### config.mk
export PLATFORM = ihp-sg13g2
export DESIGN_NAME = difficulty_sequencer
export DESIGN_NICKNAME = d
export VERILOG_FILES = /design/src/rtl/difficulty_sequencer.sv
export SDC_FILE = /design/constraint.sdc
export NUM_CORES = 1
export LEC_CHECK = 0
export BUFFER_PORTS_ARGS = -buffer_cell sg13g2_buf_2
export CELL_PAD_IN_SITES_DETAIL_PLACEMENT = 0
export CELL_PAD_IN_SITES_GLOBAL_PLACEMENT = 1
export CORE_ASPECT_RATIO = 0.8
export CORE_UTILIZATION = 48
export CTS_BUF_LIST = sg13g2_buf_16
export CTS_CLUSTER_SIZE = 8
export DETAILED_ROUTE_END_ITERATION = 12
export PLACE_DENSITY = 0.86
export SKIP_LAST_GASP = 1
export SLEW_MARGIN = 0
export SYNTH_ARGS = -nofsm -noshare
export SYNTH_HDL_FRONTEND = slang
export SYNTH_SLANG_ARGS = --single-unit
export TNS_END_PERCENT = 30
### constraint.sdc
create_clock -name i_clk -period 1.9 [get_ports i_clk]
set_input_delay 0 -clock i_clk [delete_from_list [all_inputs] [get_ports i_clk]]
set_output_delay 0 -clock i_clk [all_outputs]
set_load 0.02 [all_outputs]
### src/rtl/difficulty_sequencer.sv
// Round pacing for the playfield: counts survived frames, raises the level on a fixed
// schedule, drives wall/rotation speeds, reverses spin pseudo-randomly and tracks the best time.
module difficulty_sequencer #(
    parameter int LEVEL_FRAMES    = 600,
    parameter int MAX_LEVEL       = 5,
    parameter int SPEED_W         = 8,
    parameter int BASE_WALL_SPEED = 2,
    parameter int WALL_STEP       = 1,
    parameter int BASE_ROT_SPEED  = 1,
    parameter int ROT_STEP        = 1,
    parameter int FLIP_MIN        = 60
) (
    input  logic               i_clk,
    input  logic               i_rst_n,
    input  logic               i_update,
    input  logic               i_reset_game,
    input  logic               i_game_over,
    output logic [SPEED_W-1:0] o_wall_speed,
    output logic [SPEED_W-1:0] o_rot_speed,
    output logic               o_rot_dir,
    output logic               o_spin_flip,
    output logic [2:0]         o_level,
    output logic               o_level_up,
    output logic [15:0]        o_frames,
    output logic [15:0]        o_best_frames
);

    typedef enum logic [1:0] {
        ST_IDLE   = 2'd0,
        ST_RUN    = 2'd1,
        ST_FROZEN = 2'd2
    } state_t;

    localparam logic [SPEED_W-1:0] SPEED_MAX = '1;
    localparam logic [SPEED_W-1:0] WALL_BASE = SPEED_W'(BASE_WALL_SPEED);
    localparam logic [SPEED_W-1:0] ROT_BASE  = SPEED_W'(BASE_ROT_SPEED);
    localparam logic [SPEED_W-1:0] WALL_INC  = SPEED_W'(WALL_STEP);
    localparam logic [SPEED_W-1:0] ROT_INC   = SPEED_W'(ROT_STEP);
    localparam logic [15:0]        LVL_LAST  = 16'(LEVEL_FRAMES - 1);
    localparam logic [2:0]         LVL_MAX   = 3'(MAX_LEVEL);
    localparam logic [15:0]        LFSR_SEED = 16'hACE1;
    localparam logic [15:0]        LFSR_MASK = 16'hB400;

    function automatic logic [SPEED_W-1:0] sat_add(input logic [SPEED_W-1:0] a,
                                                   input logic [SPEED_W-1:0] b);
        logic [SPEED_W:0] sum;
        sum = {1'b0, a} + {1'b0, b};
        return sum[SPEED_W] ? SPEED_MAX : sum[SPEED_W-1:0];
    endfunction

    state_t             r_state, w_state_next;
    logic [15:0]        r_lfsr, w_lfsr_next;
    logic [15:0]        r_frames, w_frames_next;
    logic [15:0]        r_best, w_best_next;
    logic [15:0]        r_lvl_cnt, w_lvl_cnt_next;
    logic [15:0]        r_flip_cnt, w_flip_cnt_next;
    logic [15:0]        w_flip_reload;
    logic [2:0]         r_level, w_level_next;
    logic [SPEED_W-1:0] r_wall, w_wall_next;
    logic [SPEED_W-1:0] r_rot, w_rot_next;
    logic               r_rot_dir, w_rot_dir_next;
    logic               r_spin_flip, w_spin_flip_next;
    logic               r_level_up, w_level_up_next;

    always_ff @(posedge i_clk or negedge i_rst_n) begin
        if (!i_rst_n) begin
            r_state     <= ST_IDLE;
            r_lfsr      <= LFSR_SEED;
            r_frames    <= '0;
            r_best      <= '0;
            r_lvl_cnt   <= '0;
            r_flip_cnt  <= '0;
            r_level     <= '0;
            r_wall      <= WALL_BASE;
            r_rot       <= ROT_BASE;
            r_rot_dir   <= 1'b0;
            r_spin_flip <= 1'b0;
            r_level_up  <= 1'b0;
        end else begin
            r_state     <= w_state_next;
            r_lfsr      <= w_lfsr_next;
            r_frames    <= w_frames_next;
            r_best      <= w_best_next;
            r_lvl_cnt   <= w_lvl_cnt_next;
            r_flip_cnt  <= w_flip_cnt_next;
            r_level     <= w_level_next;
            r_wall      <= w_wall_next;
            r_rot       <= w_rot_next;
            r_rot_dir   <= w_rot_dir_next;
            r_spin_flip <= w_spin_flip_next;
            r_level_up  <= w_level_up_next;
        end
    end

    always_comb begin
        w_state_next     = r_state;
        w_frames_next    = r_frames;
        w_best_next      = r_best;
        w_lvl_cnt_next   = r_lvl_cnt;
        w_flip_cnt_next  = r_flip_cnt;
        w_level_next     = r_level;
        w_wall_next      = r_wall;
        w_rot_next       = r_rot;
        w_rot_dir_next   = r_rot_dir;
        w_spin_flip_next = 1'b0;
        w_level_up_next  = 1'b0;
        // The LFSR free-runs in every state so the player's timing seeds the spin schedule.
        w_lfsr_next      = {1'b0, r_lfsr[15:1]} ^ (r_lfsr[0] ? LFSR_MASK : 16'h0000);
        w_flip_reload    = 16'(FLIP_MIN) + {10'd0, r_lfsr[5:0]};

        if (i_reset_game) begin
            w_state_next    = ST_RUN;
            w_frames_next   = '0;
            w_level_next    = '0;
            w_lvl_cnt_next  = '0;
            w_wall_next     = WALL_BASE;
            w_rot_next      = ROT_BASE;
            w_rot_dir_next  = 1'b0;
            w_flip_cnt_next = w_flip_reload;
        end else begin
            case (r_state)
                ST_RUN: begin
                    if (i_game_over) begin
                        w_state_next = ST_FROZEN;
                        w_best_next  = (r_frames > r_best) ? r_frames : r_best;
                    end else if (i_update) begin
                        if (r_frames != 16'hFFFF) w_frames_next = r_frames + 16'd1;
                        // Once the top level is reached the level counter parks.
                        if (r_level < LVL_MAX) begin
                            if (r_lvl_cnt == LVL_LAST) begin
                                w_lvl_cnt_next  = '0;
                                w_level_next    = r_level + 3'd1;
                                w_level_up_next = 1'b1;
                                w_wall_next     = sat_add(r_wall, WALL_INC);
                                w_rot_next      = sat_add(r_rot, ROT_INC);
                            end else begin
                                w_lvl_cnt_next = r_lvl_cnt + 16'd1;
                            end
                        end
                        if (r_flip_cnt == 16'd0) begin
                            w_rot_dir_next   = ~r_rot_dir;
                            w_spin_flip_next = 1'b1;
                            w_flip_cnt_next  = w_flip_reload;
                        end else begin
                            w_flip_cnt_next = r_flip_cnt - 16'd1;
                        end
                    end
                end
                default: ;
            endcase
        end
    end

    assign o_wall_speed  = r_wall;
    assign o_rot_speed   = r_rot;
    assign o_rot_dir     = r_rot_dir;
    assign o_spin_flip   = r_spin_flip;
    assign o_level       = r_level;
    assign o_level_up    = r_level_up;
    assign o_frames      = r_frames;
    assign o_best_frames = r_best;

endmodule

# Yosys cells after proc, flatten, opt, wreduce, memory -nomap -nowiden
# Cells that the tools add are included.
# word_totals
regBits	104
word_cells	99
output_inout_bits	54
inputBits	5
# op_classes
add_sub_neg	7
mux	56
eq_ne	4
n_lt_le_gt_ge	2
n_reduce_logical	15
n_bitwise	3
# op_table
op	n
two-way mux 16 bit	17
two-way mux 8 bit	14
adder 16 x 1 -> 16 bit (second input constant)	2
adder 8 x 1 -> 9 bit (second input constant)	2
two-way mux 3 bit	6
equality test 16 x 10 -> 1 bit (second input constant)	1
greater-than comparator 16 bit	1
logical NOT 16 bit	1
two-way mux 1 bit	16
inequality test 16 bit (second input constant)	1
AND reduction 4 bit	4
subtractor 16 x 1 -> 16 bit (second input constant)	1
bitwise XOR 15 x 16 -> 16 bit	1
nonzero test 2 bit	7
adder 6 x 6 -> 7 bit (first input constant)	1
two-way mux 2 bit	3
AND reduction 5 bit	1
adder 3 x 1 -> 3 bit (second input constant)	1
< comparator 3 bit (second input constant)	1
AND reduction 3 bit	1
equality test 2 x 1 -> 1 bit (second input constant)	1
inequality test 2 bit (second input constant)	1
inverter 1 bit	2
AND reduction 2 bit	1

# Longest topological paths before layout
# Gate-level depths: netlist of the first run.
# depth
ltp_word	8
mapped_depth	10
ltp_nobuf	7

# Worst setup path before layout of the first run
# No wires, ideal clock.
# synth_path
path_type	flip-flop to flip-flop
start	register r_frames[0] (netlist: o_frames[0])
end	register r_best[7] (netlist: o_best_frames[7])
arrival_ns	1.279
path_buffers	3
slack_ns	0.501
required_time_ns	1.780
setup_time_ns	0.120
period_less_slack_ns	1.399
stages_incl_launch_ff	11
path_cell_list	dfrbpq_1 -> buf_8 -> nand3b_1 -> and3_1 -> a21oi_1 -> or3_1 -> a221oi_1 -> o21ai_1 -> buf_4 -> buf_8 -> mux2_1
# synth_via
elab_chain_cells	2
# synth_rtl
element	line_no	rtl
from (decl)	53	logic [15:0] r_frames, w_frames_next;
from (signal assigned)	82	r_frames <= w_frames_next;
greater-than comparator 16 bit	125	w_best_next = (r_frames > r_best) ? r_frames : r_best;
AND reduction 4 bit (no line)	--	
to (signal assigned)	83	r_best <= w_best_next;
to (decl)	54	logic [15:0] r_best, w_best_next;
# Every way passes these cells.
# A chain may end at the register's enable or synchronous reset.

# Final worst setup path of the first run
# layout_path
start	register r_lvl_cnt[3]
end	register r_wall[6] (netlist: o_wall_speed[6])
# layout_via
elab_chain_cells	3
# layout_rtl
element	line_no	rtl
from (decl)	55	logic [15:0] r_lvl_cnt, w_lvl_cnt_next;
from (signal assigned)	84	r_lvl_cnt <= w_lvl_cnt_next;
equality test 16 x 10 -> 1 bit	130	if (r_lvl_cnt == LVL_LAST) begin
nonzero test 2 bit (no line)	--	
AND reduction 5 bit (no line)	--	
to (signal assigned)	87	r_wall <= w_wall_next;
to (decl)	59	logic [SPEED_W-1:0] r_wall, w_wall_next;
# Every way passes these cells.

==> impl_metrics.ini, run 1 <==
[worst_setup_path]
arrival_ps = 1780
r2r_start = r_lvl_cnt[3]$_DFFE_PN0P_
critical_path.endpoint_type = register
cp_slowest_stage_delay_ps = 240
worstSetupPathType = reg2reg
required_ps = 1970
reg2regPathDepth = 8
critPathMostFrequentCell = nor3_1
crit_chain = or4_1 -> nor4_1 -> nand4_1 -> nor3_1 -> buf_1 -> nand3_1 -> and2_1 -> nor3_1
cp_max_fo = 8
regToRegEndpoint = o_wall_speed[6]$_DFFE_PN0P_
slowest_stage = nor3_1
ff2ff_setup_slack_ps = 190
start_kind = register

[routing]
post_drt_via_cell_ratio = 6.18
dr.first_iter.drc_count = 210
antenna_left = 0
drc = 0
post_drt_wl_per_cell_um = 24.0
first_pass_iters = 4
wl_mm = 15.2
via_count = 3915

[run]
cap_violations = 0

[clock_network]
hold_buffers = 0
postCtsSetupBuffers = 0
cts_tree = done
clock_latency_ps = 220
cts_made_buffers = 17
clk_path_buf_depth = 2
ctsResizeCount = 0
clk_pin_slew_ps = 30
cts_root_buf = buf_16
htreeDepth = 4
clock_sinks = 104

[global_route]
overflow = 0
grt_usage_pct = 6.93
grt_start_max_net_pins = 17
antenna_found_initial = 0
grt_pass1_vias = 4074
grt_pass1_wl_mm = 25.3

[final_layout]
area_growth_syn_to_layout_pct = 13.7
layout-drive-gt1-share_pct = 13.9
nets = 633
num-fill-cells = 985
final_common_cell = dfrbpq_1
layout_common_cells = dfrbpq_1, nor2_1, buf_2
n_antenna_cell = 0
final_area_mm2 = 0.0108

[floorplan]
design.die.area_mm2 = 0.0309
taps = 0
pin_count = 59
initial_core_util_pct = 50.1
rows = 32
core_mm2 = 0.0190
die_h_um = 161
die_w_um = 192

[timing]
tightest_slew_ps = 272
drv_fanout = 1
slew_headroom_pct = 89.2
slew_violations = 0
fin_worst_skew_ps = 11.0
final-setup-viol-count = 0
period_needed_ps = 1710
rsz0062_at_grt = no
max_freq_mhz = 586
min_period_over_period_pct = 89.9
finalSetupTns_ps = 0
hold_viol_final = 0

[synthesis]
netlist.area_leader.share_pct = 53.6
synth.distinct_cells = 34
ys_ff_latch = 104
synth_nets = 547
seq_area_frac_synth_pct = 53.6
synthesis.area_mm2 = 0.00950
postSynthAreaPerCell_um2 = 17.5
yosys_warnings = 1
synth_top_cells_by_area = dfrbpq_1, nor2_1, xnor2_1, mux2_1, xor2_1
post_synth_inst_count = 542
yosysTopAreaCell = dfrbpq_1
ys_dominant_reg_cell = dfrbpq_1

[outcome]
violations = fanout limit
status = finished with violations

[placed_design]
hpwl_mm = 11.5
place_congestion = 0.480
io_buffers = 58
place_area_mm2 = 0.00998

[min_path]
hold_path.startpoint = i_game_over
min-delay-path-class = in2reg
min_path_cells = 3
whs_endpoint = r_state[1]$_DFFE_PN0P_

[power]
peakVddDrop_mv = 9.28
total_power_mw = 5.17
powerDensity_mw_per_mm2 = 478
leakagePower_nw = 579
logic make-up (layout without fill, tap and decap cells):
family                    after synthesis  after routing  share of synthesized area [%]
xor gates and xnor gates               50             50                           7.64
buffers and inverters                  66            158                           5.59
muxes                                  19             19                           3.63
AOI/OAI and AO/OA                      64             64                           6.41
and+or+nand+nor                       239            239                           23.1
DFF                                   104            104                           53.6
state kept, by name, summed over array words and instances (netlist names):
| signal | flops |
|---|---|
| o_frames | 16 |
| o_level_up | 1 |
| o_rot_speed | 8 |
| o_spin_flip | 1 |
| o_level | 3 |
| r_state | 2 |
| r_flip_cnt | 16 |
| r_lvl_cnt | 16 |
| o_wall_speed | 8 |
| r_lfsr | 16 |
| o_best_frames | 16 |
| o_rot_dir | 1 |
routing by layer:
layer / share of wire [%] / vias up / track usage (%) / wire length, um
Metal1: - / 2076 / - / -
Metal2: 51 / 1769 / 16.4 / 7790
Metal3: 47 / 70 / 11.7 / 7180
Metal4: 1.7 / 0 / 0.0427 / 264
Metal5: 0 / - / 0 / 0
synthesized netlist by cell type (4+ instances only):
cell type	instances
dfrbpq_1	104
nor2_1	75
inv_1	34
o21ai_1	30
xnor2_1	30
a21oi_1	26
nand2_1	23
nand3_1	23
xor2_1	20
mux2_1	19
and2_1	18
nand4_1	15
nor3_1	15
nand2b_1	14
buf_1	13
nor2b_1	13
buf_2	11
and4_1	7
or3_1	7
and3_1	6
a22oi_1	4
buf_4	4
buf_8	4
nor4_1	4
or2_1	4
or4_1	4
metrics by stage:
stage                     utilization, %  worst slack, ps  hold WS (ps)  cells
after detailed placement            52.6              246           184    608
final                               56.9              193          45.3    634
after global routing                56.9             79.0          31.3    634
after floorplan                        -              501          97.0    542
after global placement              52.6              324           185    608
after CTS                           56.9              223          12.4    633
critical path, delay by kind of cell, from the launching register on:
family / cells / cell delay [ps]
buf+inv: 1 / 210
flops: 1 / 190
simple gates: 7 / 1140
report_power, final:
part,switching (mW),total (mW),internal [mW]
Combinational,0.131,0.222,0.0911
Clock,0.632,1.94,1.30
Sequential,0.0265,3.01,2.99
Total,0.789,5.17,4.38
layout make-up:
type                            count  area, um^2  share of cell area [%]
Sequential cell                   104        5090                    47.1
Multi-Input combinational cell    372        3880                    35.9
Inverter                           34         185                    1.71
Timing Repair Buffer               99         838                    7.75
Clock inverter                      8        43.5                   0.403
Clock buffer                       17         771                    7.13
worst max path at each step:
stage,start,endpoint,slack (ps),depth (start not counted)
after global placement,o_level[0]$_DFFE_PN0P_,o_rot_speed[7]$_DFFE_PN0P_,320,7
after floorplan,o_frames[0]$_DFFE_PN0P_,o_best_frames[7]$_DFFE_PN0P_,500,10
after detailed placement,r_lvl_cnt[3]$_DFFE_PN0P_,o_wall_speed[6]$_DFFE_PN0P_,250,8
final,r_lvl_cnt[3]$_DFFE_PN0P_,o_wall_speed[6]$_DFFE_PN0P_,190,8
after global routing,o_level[1]$_DFFE_PN0P_,o_wall_speed[6]$_DFFE_PN0P_,80,7
after CTS,r_lvl_cnt[3]$_DFFE_PN0P_,o_wall_speed[6]$_DFFE_PN0P_,220,8
Power figures use the tool's default switching activity.
==> inputs of run 2 (changes only) <==
--- a/config.mk
+++ b/config.mk
@@ -13,6 +13,7 @@
 export CTS_BUF_LIST = sg13g2_buf_16
 export CTS_CLUSTER_SIZE = 8
 export DETAILED_ROUTE_END_ITERATION = 12
+export HOLD_SLACK_MARGIN = 0.1
 export PLACE_DENSITY = 0.86
 export SKIP_LAST_GASP = 1
 export SLEW_MARGIN = 0
==> run 2 against run 1 <==
  * The run still ends with fanout limit unresolved
  * Register-to-register slack is essentially flat
  * Fmax hardly changed
  * Highest routed layer unchanged
  * Sequential power is essentially flat
  * Via count is 0.18% higher
  * Clock power about the same
  * Critical endpoint unchanged
  * Setup slack about the same
  * Flip-flop and latch count stayed put
==> impl_metrics.ini, run 2 (synthesis gave the netlist of run 1 again) <==
[final_layout]
num-fill-cells = 982
fin_cells = 636
final_core_util_pct = 57.1
regArea_mm2 = 0.00509
final_area_mm2 = 0.0108
n_antenna_cell = 0
area_growth_syn_to_layout_pct = 14.1
layout_common_cells = dfrbpq_1, nor2_1, buf_2
multi_input_area_mm2 = 0.00388
layout-drive-gt1-share_pct = 13.8
nets = 635
final_common_cell = dfrbpq_1

[run]
cap_violations = 0

[worst_setup_path]
reg2regPathDepth = 8
critPathMostFrequentCell = nor3_1
slowest_stage = nor3_1
worstSetupPathType = reg2reg
cp_slowest_stage_delay_ps = 240
start_kind = register
required_ps = 1970
crit_chain = or4_1 -> nor4_1 -> nand4_1 -> nor3_1 -> buf_1 -> nand3_1 -> and2_1 -> nor3_1
cp_max_fo = 8
arrival_ps = 1780
critical_path.endpoint_type = register

[clock_network]
clk_pin_slew_ps = 30
cts_tree = done
htreeDepth = 4
cts_root_buf = buf_16
clock_sinks = 104
ctsResizeCount = 0
clock_latency_ps = 220
clk_path_buf_depth = 2
cts_made_buffers = 17
postCtsSetupBuffers = 0

[timing]
timing.hold.ws_ps = 185
final-setup-viol-count = 0
rsz0062_at_grt = no
finalSetupTns_ps = 0
slew_violations = 0
slew_headroom_pct = 89.2
tightest_slew_ps = 272
max_freq_mhz = 586
drv_fanout = 1
period_needed_ps = 1710
min_period_over_period_pct = 89.8
fin_worst_skew_ps = 10.4
hold_viol_final = 0
setup_ws_ps = 193

[global_route]
grt_pass1_vias = 4090
antenna_found_initial = 0
grt_start_max_net_pins = 17
grt_usage_pct = 6.93
grt_pass1_wl_mm = 25.3
overflow = 0

[floorplan]
core_mm2 = 0.0190
pin_count = 59
die_w_um = 192
taps = 0
rows = 32
initial_core_util_pct = 50.1
design.die.area_mm2 = 0.0309
die_h_um = 161

[routing]
first_pass_iters = 4
post_drt_wl_per_cell_um = 24.0
via_count = 3922
antenna_left = 0
drc = 0
wl_mm = 15.3
dr.first_iter.drc_count = 212
post_drt_via_cell_ratio = 6.17

[power]
leakagePower_nw = 578
powerDensity_mw_per_mm2 = 477
peakVddDrop_mv = 9.29
total_power_mw = 5.17

[placed_design]
place_congestion = 0.480
place_ws_ps = 246
hpwl_mm = 11.5
place_area_mm2 = 0.00998
io_buffers = 58
place_inst = 608

[outcome]
violations = fanout limit
status = finished with violations

[min_path]
min-delay-path-class = reg2reg
min_path_cells = 0
## run 2: changes by cell type in the layout (fill, tap and decap cells not counted), sizes merged
cell         previous run  this run
dlygate4sd3             1         3
## run 2: final timing paths
path	from	to	slack, ps
max in group asynchronous	i_rst_n	r_lvl_cnt[2]$_DFFE_PN0P_	870
worst min-delay path	r_lfsr[9]$_DFF_PN0_	r_lfsr[8]$_DFF_PN0_	190
worst max register to register	r_lvl_cnt[3]$_DFFE_PN0P_	o_wall_speed[6]$_DFFE_PN0P_	190
worst max-delay path	r_lvl_cnt[3]$_DFFE_PN0P_	o_wall_speed[6]$_DFFE_PN0P_	190
min in group asynchronous	i_rst_n	r_flip_cnt[10]$_DFFE_PN0P_	380
worst min register to register	r_lfsr[9]$_DFF_PN0_	r_lfsr[8]$_DFF_PN0_	190
## run 2: layout make-up
type,instances,share of cell area (%)
clock buffers,17,7.11
clock inverters,8,0.402
inverters,34,1.71
multi-input cells,372,35.8
flip-flops and latches,104,47.0
repair buffers,101,8.03
## run 2: power breakdown
part | internal, mW | total, mW | switching, mW
clock | 1.30 | 1.94 | 0.632
sequential | 2.99 | 3.01 | 0.0266
combinational | 0.0933 | 0.225 | 0.132
## run 2: layer usage
layer	routed length, um	GRT usage [%]	vias up
Metal5	0	0	-
Metal2	7830	16.4	1770
Metal1	-	-	2078
Metal3	7160	11.7	74
Metal4	274	0.0427	0
## run 2: what timing repair did
action / in CTS / in global routing
endpoints found under the hold margin: 7 / 0
endpoints found under the setup margin: 0 / 0
hold buffers: 3 / 0
## run 2: worst max-delay path: cells and delay by family, from the launching register on
family / cells / cell delay [ps]
buffers and inverters: 1 / 210
flip-flops: 1 / 190
AND/OR/NAND/NOR: 7 / 1140
==> inputs of run 3 (changes only) <==
--- a/config.mk
+++ b/config.mk
@@ -9,12 +9,12 @@
 export CELL_PAD_IN_SITES_DETAIL_PLACEMENT = 0
 export CELL_PAD_IN_SITES_GLOBAL_PLACEMENT = 1
 export CORE_ASPECT_RATIO = 0.8
-export CORE_UTILIZATION = 48
+export CORE_UTILIZATION = 46
 export CTS_BUF_LIST = sg13g2_buf_16
 export CTS_CLUSTER_SIZE = 8
 export DETAILED_ROUTE_END_ITERATION = 12
 export HOLD_SLACK_MARGIN = 0.1
-export PLACE_DENSITY = 0.86
+export PLACE_DENSITY = 0.83
 export SKIP_LAST_GASP = 1
 export SLEW_MARGIN = 0
 export SYNTH_ARGS = -nofsm -noshare
==> run 3 against run 2 <==
  * The run still ends with fanout limit unresolved
  * Via count decreased by 2.0%
  * Critical path depth stayed put
  * Global-route usage fell by 0.093 points
  * Core utilization decreased by 2.9 points
  * Setup slack better by 150 ps
  * Cell count decreased by 0.16%
  * Flip-flop and latch count did not move
  * Largest cell class unchanged
  * Highest routed layer unchanged
==> impl_metrics.ini, run 3 (synthesis gave the netlist of run 1 again) <==
[final_layout]
final_core_util_pct = 54.2
regArea_mm2 = 0.00509
nets = 634
final_common_cell = dfrbpq_1
layout_common_cells = dfrbpq_1, nor2_1, buf_2
num-fill-cells = 1078
final_area_mm2 = 0.0108
area_growth_syn_to_layout_pct = 14.1
fin_cells = 635
layout-drive-gt1-share_pct = 13.9
multi_input_area_mm2 = 0.00388
n_antenna_cell = 0

[clock_network]
clock_sinks = 104
clk_pin_slew_ps = 30
cts_tree = done
cts_root_buf = buf_16
cts_made_buffers = 17
htreeDepth = 4
clock_latency_ps = 220
clk_path_buf_depth = 2
postCtsSetupBuffers = 0

[min_path]
min_path_cells = 0
hold_path.startpoint = r_lfsr[7]$_DFF_PN1_
whs_endpoint = r_lfsr[6]$_DFF_PN1_
min-delay-path-class = reg2reg

[outcome]
status = finished with violations
violations = fanout limit

[placed_design]
place_ws_ps = 361
place_congestion = 0.505
hpwl_mm = 11.6
place_area_mm2 = 0.00998
io_buffers = 58
place_inst = 607

[timing]
timing.hold.ws_ps = 192
max_freq_mhz = 642
tightest_slew_ps = 248
slew_headroom_pct = 90.1
min_period_over_period_pct = 82.0
finalSetupTns_ps = 0
period_needed_ps = 1560
drv_fanout = 1
slew_violations = 0
hold_viol_final = 0
fin_worst_skew_ps = 7.68
rsz0062_at_grt = no
setup_ws_ps = 342
final-setup-viol-count = 0

[routing]
post_drt_wl_per_cell_um = 24.2
drc = 0
wl_mm = 15.4
dr.first_iter.drc_count = 232
via_count = 3845
post_drt_via_cell_ratio = 6.06
antenna_left = 0
first_pass_iters = 4

[worst_setup_path]
required_ps = 2000
cp_max_fo = 7
start_kind = register
arrival_ps = 1650
cpLargestDelayFamily = simple AND/OR/NAND/NOR gates
regToRegEndpoint = o_frames[13]$_DFFE_PN0P_
ff2ff_setup_slack_ps = 340
critPathMostFrequentCell = nand3_1
r2r_start = o_frames[0]$_DFFE_PN0P_
slowest_stage = and4_1
critical_path.endpoint_type = register
cp_slowest_stage_delay_ps = 240
crit_chain = buf_1 -> and4_1 -> and3_1 -> nand3_1 -> nor3_1 -> nand3_1 -> xnor2_1 -> nor2_1
reg2regPathDepth = 8
worstSetupPathType = reg2reg
critPathBufInv = 1

[global_route]
antenna_found_initial = 0
overflow = 0
grt_usage_pct = 6.84
grt_pass1_wl_mm = 25.7
grt_pass1_vias = 3995
grt_start_max_net_pins = 17

[floorplan]
pin_count = 59
core_mm2 = 0.0200
die_h_um = 164
die_w_um = 196
initial_core_util_pct = 47.5
design.die.area_mm2 = 0.0320
rows = 33
taps = 0

[run]
cap_violations = 0

[power]
peakVddDrop_mv = 3.30
leakagePower_nw = 637
total_power_mw = 5.18
powerDensity_mw_per_mm2 = 478
==> run 3: how the worst max path moves through the flow <==
stage,from,cells past startpoint,to,slack (ps)
detailed placement,o_frames[0]$_DFFE_PN0P_,8,o_frames[13]$_DFFE_PN0P_,360
finish,o_frames[0]$_DFFE_PN0P_,8,o_frames[13]$_DFFE_PN0P_,340
global placement,o_level[1]$_DFFE_PN0P_,8,o_level[1]$_DFFE_PN0P_,390
CTS,o_frames[15]$_DFFE_PN0P_,8,o_best_frames[1]$_DFFE_PN0P_,340
global route,r_lvl_cnt[3]$_DFFE_PN0P_,9,o_level[1]$_DFFE_PN0P_,160
floorplan,o_frames[0]$_DFFE_PN0P_,10,o_best_frames[7]$_DFFE_PN0P_,500
==> run 3: power breakdown <==
part | switching [mW] | internal, mW
Clock | 0.639 | 1.30
Sequential | 0.0272 | 2.99
Combinational | 0.132 | 0.0937
Total | 0.798 | 4.38
==> run 3: cell type report <==
class | count | area share (%)
clock inverters | 8 | 0.402
repair buffers | 100 | 8.02
multi-input cells | 372 | 35.8
clock buffers | 17 | 7.11
inverters | 34 | 1.71
flip-flops and latches | 104 | 47.0
==> run 3: per-layer routing <==
metal	up-vias	routed length [um]	GRT usage (%)	part of all wire (%)
Metal1	2078	-	-	-
Metal2	1720	8360	17.5	54
Metal3	47	6840	10.7	44
Metal4	0	197	0	1.3
Metal5	-	0	0	0
==> run 3: repair_timing <==
item                      4_1_cts  5_1_grt
hold endpoints to repair        8        0
gates resized for setup         0        0
hold buffers                    3        0
